--- src/rtl/game_pkg.sv ---
// rtl/game_pkg.sv - shared game constants: colour widths, colours, layer indices, flash length
package game_pkg;

    localparam int DEF_RGB_IN_W     = 3;
    localparam int DEF_OUT_W        = 4;
    localparam int DEF_FLASH_FRAMES = 30;

    // Colours are {r,g,b}, one bit per channel.
    localparam logic [2:0] BLACK   = 3'b000;
    localparam logic [2:0] BLUE    = 3'b001;
    localparam logic [2:0] GREEN   = 3'b010;
    localparam logic [2:0] CYAN    = 3'b011;
    localparam logic [2:0] RED     = 3'b100;
    localparam logic [2:0] MAGENTA = 3'b101;
    localparam logic [2:0] YELLOW  = 3'b110;
    localparam logic [2:0] WHITE   = 3'b111;

    localparam int LAYER_USER     = 0;
    localparam int LAYER_BULLET   = 1;
    localparam int LAYER_SPIDER   = 2;
    localparam int LAYER_MOSQUITO = 3;
    localparam int LAYER_FLY      = 4;

endpackage

--- src/rtl/layer_flash_timer.sv ---
// rtl/layer_flash_timer.sv - per-layer hit-flash frame counter with blink-hide output
// Ports: clk25/reset (sync, active-high); load restarts the count at FLASH_FRAMES;
// frame_tick decrements a nonzero count; hide is high on odd nonzero counts;
// active is high while the count is nonzero.
module layer_flash_timer
    import game_pkg::*;
#(
    parameter int FLASH_FRAMES = DEF_FLASH_FRAMES
) (
    input  logic clk25,
    input  logic reset,
    input  logic load,
    input  logic frame_tick,
    output logic hide,
    output logic active
);

    localparam int CNT_W = $clog2(FLASH_FRAMES + 1);

    logic [CNT_W-1:0] cnt_q;
    logic [CNT_W-1:0] cnt_d;

    // A load on a frame-tick cycle wins; the tick is dropped that cycle.
    always_comb begin
        cnt_d = cnt_q;
        if (load) begin
            cnt_d = CNT_W'(FLASH_FRAMES);
        end else if (frame_tick && (cnt_q != '0)) begin
            cnt_d = cnt_q - CNT_W'(1);
        end
    end

    always_ff @(posedge clk25) begin
        if (reset) begin
            cnt_q <= '0;
        end else begin
            cnt_q <= cnt_d;
        end
    end

    assign active = (cnt_q != '0);
    assign hide   = active & cnt_q[0];

endmodule

--- src/rtl/layer_compositor.sv ---
// rtl/layer_compositor.sv - priority sprite-layer compositor with flash blink and player collision
// Ports: clk25/reset (sync, active-high); layer_rgb_flat/layer_valid/layer_en per layer;
// flash_req per-layer flash start pulse; video_on/hsync_in/vsync_in from the VGA timing;
// vga_r/g/b, hsync, vsync two cycles later; frame_pulse after each vsync falling edge;
// collide_frame = player overlaps seen in the previous frame; flashing = per-layer flash active.
module layer_compositor
    import game_pkg::*;
#(
    parameter int                  LAYER_COUNT  = 6,
    parameter int                  RGB_IN_W     = DEF_RGB_IN_W,
    parameter int                  OUT_W        = DEF_OUT_W,
    parameter int                  FLASH_FRAMES = DEF_FLASH_FRAMES,
    parameter logic [RGB_IN_W-1:0] BG_RGB       = 3'b000
) (
    input  logic                            clk25,
    input  logic                            reset,
    input  logic [LAYER_COUNT*RGB_IN_W-1:0] layer_rgb_flat,
    input  logic [LAYER_COUNT-1:0]          layer_valid,
    input  logic [LAYER_COUNT-1:0]          layer_en,
    input  logic [LAYER_COUNT-1:0]          flash_req,
    input  logic                            video_on,
    input  logic                            hsync_in,
    input  logic                            vsync_in,
    output logic [OUT_W-1:0]                vga_r,
    output logic [OUT_W-1:0]                vga_g,
    output logic [OUT_W-1:0]                vga_b,
    output logic                            hsync,
    output logic                            vsync,
    output logic                            frame_pulse,
    output logic [LAYER_COUNT-1:0]          collide_frame,
    output logic [LAYER_COUNT-1:0]          flashing
);

    logic [LAYER_COUNT-1:0] flash_hide;
    logic [LAYER_COUNT-1:0] vis;
    logic [LAYER_COUNT-1:0] hits;
    logic                   frame_bnd;

    // Stage 1
    logic [RGB_IN_W-1:0] rgb1_q, rgb1_d;
    logic                video_on1_q, hsync1_q, vsync1_q;
    // Stage 2
    logic [OUT_W-1:0]    vga_r_q, vga_g_q, vga_b_q;
    logic [OUT_W-1:0]    vga_r_d, vga_g_d, vga_b_d;
    logic                hsync2_q, vsync2_q;
    // Frame bookkeeping
    logic                   frame_pulse_q;
    logic [LAYER_COUNT-1:0] acc_q, acc_d;
    logic [LAYER_COUNT-1:0] collide_q, collide_d;

    // The stage-1 vsync copy doubles as the previous-cycle vsync_in.
    assign frame_bnd = ~vsync_in & vsync1_q;

    for (genvar i = 0; i < LAYER_COUNT; i++) begin : g_flash
        layer_flash_timer #(
            .FLASH_FRAMES (FLASH_FRAMES)
        ) u_timer (
            .clk25      (clk25),
            .reset      (reset),
            .load       (flash_req[i]),
            .frame_tick (frame_bnd),
            .hide       (flash_hide[i]),
            .active     (flashing[i])
        );
    end

    assign vis = layer_valid & layer_en & ~flash_hide;

    // Walk from the lowest priority upward so the lowest visible index wins.
    always_comb begin
        rgb1_d = BG_RGB;
        for (int i = LAYER_COUNT - 1; i >= 0; i--) begin
            if (vis[i]) begin
                rgb1_d = layer_rgb_flat[i*RGB_IN_W +: RGB_IN_W];
            end
        end
    end

    always_comb begin
        vga_r_d = video_on1_q ? {OUT_W{rgb1_q[2]}} : '0;
        vga_g_d = video_on1_q ? {OUT_W{rgb1_q[1]}} : '0;
        vga_b_d = video_on1_q ? {OUT_W{rgb1_q[0]}} : '0;
    end

    // Collision uses raw valid so a blinking layer still registers hits;
    // bit 0 is masked since the player cannot collide with itself.
    assign hits = {LAYER_COUNT{video_on & layer_valid[0] & layer_en[0]}}
                & layer_valid & layer_en & ~LAYER_COUNT'(1);

    // On a boundary the finished frame is published and the new frame starts
    // from this cycle's hits, so nothing is lost or counted twice.
    always_comb begin
        acc_d     = acc_q | hits;
        collide_d = collide_q;
        if (frame_bnd) begin
            acc_d     = hits;
            collide_d = acc_q;
        end
    end

    always_ff @(posedge clk25) begin
        if (reset) begin
            rgb1_q        <= '0;
            video_on1_q   <= 1'b0;
            hsync1_q      <= 1'b1;
            vsync1_q      <= 1'b1;
            vga_r_q       <= '0;
            vga_g_q       <= '0;
            vga_b_q       <= '0;
            hsync2_q      <= 1'b1;
            vsync2_q      <= 1'b1;
            frame_pulse_q <= 1'b0;
            acc_q         <= '0;
            collide_q     <= '0;
        end else begin
            rgb1_q        <= rgb1_d;
            video_on1_q   <= video_on;
            hsync1_q      <= hsync_in;
            vsync1_q      <= vsync_in;
            vga_r_q       <= vga_r_d;
            vga_g_q       <= vga_g_d;
            vga_b_q       <= vga_b_d;
            hsync2_q      <= hsync1_q;
            vsync2_q      <= vsync1_q;
            frame_pulse_q <= frame_bnd;
            acc_q         <= acc_d;
            collide_q     <= collide_d;
        end
    end

    assign vga_r         = vga_r_q;
    assign vga_g         = vga_g_q;
    assign vga_b         = vga_b_q;
    assign hsync         = hsync2_q;
    assign vsync         = vsync2_q;
    assign frame_pulse   = frame_pulse_q;
    assign collide_frame = collide_q;

endmodule

--- config.mk ---
export PLATFORM = ihp-sg13g2
export DESIGN_NAME = layer_compositor
export DESIGN_NICKNAME = d
export VERILOG_FILES = /design/src/rtl/game_pkg.sv /design/src/rtl/layer_flash_timer.sv /design/src/rtl/layer_compositor.sv
export SDC_FILE = /design/constraint.sdc
export NUM_CORES = 1
export LEC_CHECK = 0
export BUFFER_PORTS_ARGS = -buffer_cell sg13g2_buf_2
export CORE_AREA = 18 18 110 113
export DETAILED_ROUTE_END_ITERATION = 16
export DIE_AREA = 0 0 128 131
export MAX_ROUTING_LAYER = Metal4
export PLACE_DENSITY = 0.82
export SYNTH_ARGS = -nofsm -noshare
export SYNTH_HDL_FRONTEND = slang
export SYNTH_SLANG_ARGS = --single-unit
--- constraint.sdc ---
create_clock -name clk25 -period 2.4 [get_ports clk25]
set_input_delay 0 -clock clk25 [delete_from_list [all_inputs] [get_ports clk25]]
set_output_delay 0 -clock clk25 [all_outputs]
set_load 0.01 [all_outputs]
# Word level (Yosys, flattened, before mapping)
# Index checks and enable logic that the tools add are counted.
# word_totals
regBits	54
inputBits	41
output_inout_bits	27
elab_cells	93
# classes
add_sub_neg	6
mux	19
n_bitwise	17
reduce_logical	26
# op_table
operator	count
5-bit two-way mux	12
5-bit nonzero test	6
5-bit by 1-bit subtractor with 5-bit output, second input constant	6
6-bit bitwise AND	4
3-bit two-way mux	6
2-bit OR reduction	8
2-bit nonzero test	6
1-bit bitwise AND	9
1-bit logical AND	6
6-bit two-way mux	1
6-bit NOT	1
6-bit OR	1
1-bit NOT	2

# Longest topological paths before layout
# Gate-level depths: netlist of the first run.
# logic_depth
ltp_word	10
ltp_mapped	6
mapped_depth_nobuf	5

# Modules after synthesis
# Synthesis of the first run repeated with hierarchy kept, for this count alone.
# unflattened
hier_cells	308
area_unflattened_um2	4902.4
# by_module_without_submodules
mod	n_inst	cells_per_inst	area_per_inst_um2	seq_area_each_um2
layer_flash_timer	6	31	493.5	244.9
layer_compositor	1	122	1941.3	1077.8

# Least setup slack after synthesis of the first run
# OpenSTA, ideal clock, no wires.
# synth_timing
path_kind	register to register
startpoint	register g_flash[0].u_timer.cnt_q[0]
endpoint	register g_flash[0].u_timer.cnt_q[1]
setup_time_ps	126
t_arrival_ps	718
required_ps	2274
setup_slack_ps	1556
stages_incl_launch_ff	6
n_path_buf	0
period_less_slack_ps	844
cell_sequence	dfrbpq_1 -> or2_1 -> or4_1 -> and2_1 -> xnor2_1 -> a21oi_1
# synth_via
elab_chain_cells	3
word_cells_on_any_way	6
classes_between	add/sub (1); mux (2); reduce/logical (3)
# synth_rtl
item	line	text
start, declared	layer_flash_timer.sv:20	logic [CNT_W-1:0] cnt_q;
start signal, assigned	layer_flash_timer.sv:37	cnt_q <= cnt_d;
5-bit nonzero test	--	
via g_flash[0].u_timer.active	layer_flash_timer.sv:15	output logic active
1-bit logical AND	layer_flash_timer.sv:28	end else if (frame_tick && (cnt_q != '0)) begin
2-bit nonzero test (no line)	--	
# The timed path passes the listed nets, and every way through them passes these cells. The select of a mux whose other input is x is not followed.
# A chain may end at the register's enable or synchronous reset.

# Final worst setup path of the first run
# layout_timing
startpoint	input vsync_in
endpoint	register g_flash[3].u_timer.cnt_q[4]
# layout_via
elab_chain_cells	4
# layout_rtl
item	line	text
start, declared	layer_compositor.sv:23	input logic vsync_in,
1-bit NOT	layer_compositor.sv:52	assign frame_bnd = ~vsync_in & vsync1_q;
1-bit bitwise AND	layer_compositor.sv:52	
1-bit logical AND	layer_flash_timer.sv:28	
2-bit nonzero test (no line)	--	
end signal, assigned	layer_flash_timer.sv:37	
end, declared	layer_flash_timer.sv:20	
# Every way passes these cells.

==> flow_metrics.py, run 1 <==
metrics = {
    "status": {
        "status": "finished clean",
    },
    "clock_tree": {
        "cts_buffers": 9,
        "clkTransAtPathRegs_ps": 50,
        "htree_levels": 3,
        "cts.repair.resized": 0,
        "clock_path_buffers": 2,
        "cts_tree": "done",
        "insertion_delay_ps": 240,
        "cts.sinks": 52,
        "root_buffer": "buf_4",
    },
    "power": {
        "leakagePower_nw": 171,
        "powerDensity_nw_per_um2": 286,
        "power_mw": 1.75,
        "irDropWorstVdd_v": 0.00222,
    },
    "placed_design": {
        "place_hpwl_mm": 7.11,
        "port-buffer-count": 66,
        "pre_cts_slack_ps": 1280,
        "dp_cells": 404,
        "gp_congestion": 0.638,
        "placed_area_sq_um": 5610,
    },
    "layout": {
        "layout.nets": 478,
        "antenna_cells": 0,
        "final_cells": 439,
        "layout_commonest_cell": "buf_2",
        "drive_gt1_frac": 0.187,
        "syn_to_final_growth_pct": 28.1,
        "final_area_sq_um": 6130,
        "final_cell_mix": "66 x buf_2, 52 x dfrbpq_1, 52 x tiehi",
        "final_util": 0.736,
        "seq_area_sq_um": 2550,
        "multi_input_area_sq_um": 1890,
        "nFillCells": 391,
    },
    "global_routing": {
        "gr-total-overflow": 0,
        "grt_max_degree": 9,
        "grt_pass1_vias": 2286,
        "grt_pass1_wl_mm": 14.3,
        "gr-usage-all-layers": 0.105,
        "antenna_found_initial": 0,
    },
    "critical_path": {
        "cp-start-kind": "primary input",
        "worst_ep_arrival_time_ps": 1300,
        "cp_max_fo": 8,
        "path_class": "in -> reg",
        "cp.required_ps": 2520,
        "crit_path_end_kind": "register",
    },
    "floorplanning": {
        "num_rows": 24,
        "core_sq_um": 8320,
        "dieArea_sq_um": 16800,
        "start_util": 0.575,
        "io_pins": 68,
        "die_width_um": 128,
        "die_h_um": 131,
        "nWellTaps": 0,
    },
    "route": {
        "drt-total-wl_mm": 9.04,
        "metal4WireLength_um": 189,
        "drtIter0Drc": 122,
        "wl_per_cell_um": 20.6,
        "vias": 2285,
        "via_per_inst": 5.21,
        "drc": 0,
        "metal3_length_mm": 3.59,
        "dr.pass1.iters": 4,
        "metal2Wirelength_mm": 5.26,
        "ant_nets": 0,
    },
    "sta": {
        "final.setup.tns_ps": 0,
        "skew_ps": 4.58,
        "tightest_slew_ps": 300,
        "slew-limit-headroom": 0.881,
        "fmax_ghz": 0.849,
        "setup_ws_ps": 1220,
        "hold_violations": 0,
        "hold_slack_ps": 52.5,
        "period_needed_ps": 1180,
        "final.period_utilization": 0.491,
        "fanout_violations": 0,
        "rsz0062_at_grt": "false",
        "finalSetupViolCount": 0,
        "drv_slew": 0,
    },
    "synth": {
        "postSynthAreaPerCell_sq_um": 15.9,
        "synth_cells": 300,
        "ys_warn_count": 1,
        "ys_types": 33,
        "yosysSeqAreaShare": 0.533,
        "ys_ff_latch": 52,
        "synth_area_sq_um": 4780,
        "synth_ff_type": "dfrbpq_1",
    },
    "flow_run": {
        "drv_cap": 0,
    },
    "worst_hold_path": {
        "hp-class": "in -> reg",
    },
}
## final timing paths
check | startpoint | endpoint | slack, ps | cells after the start
setup / recovery | vsync_in | g_flash[3].u_timer.cnt_q[4] | 1220 | 9
hold / removal | layer_rgb_flat[3] | rgb1_q[0] | 50 | 5
setup reg to reg | vsync1_q | g_flash[5].u_timer.cnt_q[3] | 1260 | 6
hold reg to reg | rgb1_q[2] | vga_r[0] | 270 | 1
## layer usage
| metal | share of wire | up-vias | track usage |
|---|---|---|---|
| Metal5 | 0 | - | - |
| Metal1 | - | 1267 | - |
| Metal4 | 0.021 | 0 | 0 |
| Metal3 | 0.40 | 53 | 0.105 |
| Metal2 | 0.58 | 965 | 0.210 |
## state kept, by name, summed over array words and instances (netlist names)
| register | cells |
|---|---|
| vsync | 1 |
| hsync | 1 |
| hsync1_q | 1 |
| frame_pulse | 1 |
| acc_q | 5 |
| vga_r | 1 |
| vga_b | 1 |
| vga_g | 1 |
| rgb1_q | 3 |
| collide_frame | 5 |
| vsync1_q | 1 |
| g_flash.u_timer.cnt_q | 30 |
| video_on1_q | 1 |
## synthesized netlist by cell type (3+ instances only)
cell type   n  area, sq um
nor2_1     22          160
or2_1       9         81.6
nand2_1    34          247
a21o_1      3         38.1
inv_1      18         98.0
nand3_1    14          127
and2_1     10         90.7
a22oi_1     3         32.5
nor3_1     11         99.8
dfrbpq_1   52         2550
a21oi_1    44          399
a221oi_1    3         43.5
buf_1      21          152
nand3b_1    8          102
nor3_2      4         65.3
nor2b_1     5         45.4
xnor2_1     4         58.1
o21ai_1    14          127
nor4_1      3         32.7
## cells by family (layout without fill, tap and decap cells)
logic type | count (synthesis) | after routing | share of synthesized area
other | 2 | 53 | 0.00303
AND/OR/NAND/NOR | 130 | 130 | 0.245
AO/OA/AOI/OAI | 67 | 67 | 0.134
flip-flops | 52 | 52 | 0.533
buffers and inverters | 44 | 132 | 0.0690
multiplexers | 1 | 1 | 0.00379
XOR/XNOR | 4 | 4 | 0.0121
## layout make-up
type,instances,share of cell area
inverters,18,0.0160
flip-flops and latches,52,0.416
clock buffers,9,0.0213
clock inverters,4,0.00355
multi-input cells,202,0.309
repair buffers,101,0.172
tie cells,53,0.0628
## where the power goes
group	internal [mW]	switching [mW]	total (mW)
clock	0.143	0.181	0.324
combinational	0.0930	0.0993	0.192
sequential	1.21	0.0236	1.24
## critical path, stage by stage
cell and delay [ps]:
dlygate4sd3_1 370, buf_2 90, nand2b_2 130, buf_1 160
buf_1 180, nor3_2 140, inv_1 70, o21ai_1 90
a21oi_1 70
## repair_timing
action / 4_1_cts / 5_1_grt
setup endpoints to repair: 0 / 0
hold endpoints to repair: 37 / 0
setup buffers: 0 / 0
hold buffers: 22 / 0
(Power assumes the default switching activity.)
==> inputs of run 2 (changes only) <==
--- a/config.mk
+++ b/config.mk
@@ -6,11 +6,11 @@
 export NUM_CORES = 1
 export LEC_CHECK = 0
 export BUFFER_PORTS_ARGS = -buffer_cell sg13g2_buf_2
-export CORE_AREA = 18 18 110 113
+export CORE_AREA = 18 18 114 117
 export DETAILED_ROUTE_END_ITERATION = 16
-export DIE_AREA = 0 0 128 131
+export DIE_AREA = 0 0 132 135
 export MAX_ROUTING_LAYER = Metal4
-export PLACE_DENSITY = 0.82
+export PLACE_DENSITY = 0.75
 export SYNTH_ARGS = -nofsm -noshare
 export SYNTH_HDL_FRONTEND = slang
 export SYNTH_SLANG_ARGS = --single-unit
==> constraint.sdc (replaced) <==
create_clock -name clk25 -period 1.1 [get_ports clk25]
set_input_delay 0 -clock clk25 [delete_from_list [all_inputs] [get_ports clk25]]
set_output_delay 0 -clock clk25 [all_outputs]
set_load 0.01 [all_outputs]
==> flow_metrics.py, run 2 (synthesized netlist as in run 1, its figures left out) <==
metrics = {
    "power": {
        "leakagePower_nw": 209,
        "powerDensity_nw_per_um2": 620,
        "irDropWorstVdd_v": 0.00743,
    },
    "critical_path": {
        "r2r_cells": 6,
        "worst-r2r-setup-slack_ps": 140,
        "cp_max_fo": 7,
        "cp-start-kind": "primary input",
        "path_class": "in -> reg",
        "worst_ep_arrival_time_ps": 1120,
        "cp.required_ps": 1210,
        "crit_path_end_kind": "register",
    },
    "route": {
        "drtIter0Drc": 97,
        "drc": 0,
        "dr.pass1.iters": 4,
        "drt-total-wl_mm": 9.16,
        "wl_per_cell_um": 20.7,
        "via_per_inst": 5.20,
        "vias": 2305,
        "ant_nets": 0,
    },
    "worst_hold_path": {
        "hp-class": "in -> reg",
        "holdPathStages": 5,
    },
    "clock_tree": {
        "root_buffer": "buf_4",
        "insertion_delay_ps": 230,
        "cts_tree": "done",
        "clock_path_buffers": 2,
        "cts.sinks": 52,
        "cts_buffers": 9,
        "clkTransAtPathRegs_ps": 50,
        "htree_levels": 3,
    },
    "layout": {
        "layout.nets": 482,
        "antenna_cells": 0,
        "syn_to_final_growth_pct": 29.2,
        "layout_commonest_cell": "buf_2",
        "largest_reg_flops": 30,
        "top_register": "g_flash.u_timer.cnt_q",
        "final_util": 0.685,
        "final_cell_mix": "70 x buf_2, 52 x dfrbpq_1, 52 x tiehi",
        "drive_gt1_frac": 0.196,
    },
    "global_routing": {
        "grt_pass1_wl_mm": 13.8,
        "gr-usage-all-layers": 0.0991,
        "grt_pass1_vias": 2254,
        "antenna_found_initial": 0,
        "gr-total-overflow": 0,
        "grt_max_degree": 9,
    },
    "sta": {
        "fanout_violations": 0,
        "hold_violations": 0,
        "final.period_utilization": 0.925,
        "finalSetupViolCount": 0,
        "fmax_ghz": 0.983,
        "final.setup.tns_ps": 0,
        "hold_slack_ps": 52.4,
        "period_needed_ps": 1020,
        "drv_slew": 0,
        "tightest_slew_ps": 267,
        "skew_ps": 4.97,
        "rsz0062_at_grt": "false",
        "slew-limit-headroom": 0.894,
    },
    "floorplanning": {
        "dieArea_sq_um": 17800,
        "num_rows": 25,
        "die_width_um": 132,
        "core_sq_um": 9030,
        "start_util": 0.530,
        "nWellTaps": 0,
        "die_h_um": 135,
        "io_pins": 68,
    },
    "flow_run": {
        "drv_cap": 0,
    },
    "status": {
        "status": "finished clean",
    },
    "placed_design": {
        "port-buffer-count": 66,
        "gp_congestion": 0.586,
        "place_hpwl_mm": 7.17,
    },
}
==> run 2: cell count changes in the layout (fill, tap and decap cells not counted), sizes merged <==
cell	previous run	this run
buf	88	91
dlygate4sd3	22	23
==> run 2: final timing paths <==
check | startpoint | to
max reg2reg | vsync1_q | g_flash[2].u_timer.cnt_q[3]
min | layer_rgb_flat[4] | rgb1_q[1]
min reg2reg | rgb1_q[1] | vga_g[0]
max | vsync_in | g_flash[2].u_timer.cnt_q[3]
==> run 2: power by group <==
group / switching (mW) / internal, mW / total, mW
registers: 0.0517 / 2.65 / 2.70
logic: 0.220 / 0.216 / 0.436
clock network: 0.384 / 0.312 / 0.696
==> run 2: layout make-up <==
cell class	count	area, sq um
clock buffers	9	131
clock inverters	4	21.8
fillers	460	2840
inverters	18	98.0
multi-input cells	202	1900
flip-flops and latches	52	2550
tie cells	53	385
repair buffers	105	1100
==> run 2: through the flow <==
| stage | instances | power, mW | cell area (sq um) | setup slack (ps) |
|---|---|---|---|---|
| 2_1_floorplan | 351 | 2.98 | 5150 | 256 |
| 3_3_place_gp | 407 | 3.10 | 5640 | 177 |
| 3_5_place_dp | 407 | 3.11 | 5640 | 117 |
| 4_1_cts | 443 | 3.86 | 6170 | 39.5 |
| 5_1_grt | 443 | 3.99 | 6180 | 27.4 |
| 6_report | 443 | 3.84 | 6180 | 82.7 |
==> run 2: timing repair <==
action | CTS | global route
gates resized for setup | 0 | 2
setup buffers | 0 | 0
hold buffers | 23 | 0
endpoints found under the hold margin | 37 | 0
setup endpoints to repair | 0 | 2
==> run 2: critical path, cell delays in order <==
cell,delay [ps]
dlygate4sd3_1,360
buf_2,80
nand2b_2,150
buf_2,150
nor3_2,120
inv_1,70
a21oi_1,100
a21oi_1,90
==> run 2: metal layers <==
metal,wire length (um),share of wire,up-vias,global-route usage
Metal5,0,0,-,-
Metal4,427,0.047,0,0.00464
Metal3,3510,0.38,63,0.0949
Metal2,5220,0.57,971,0.199
Metal1,-,-,1271,-
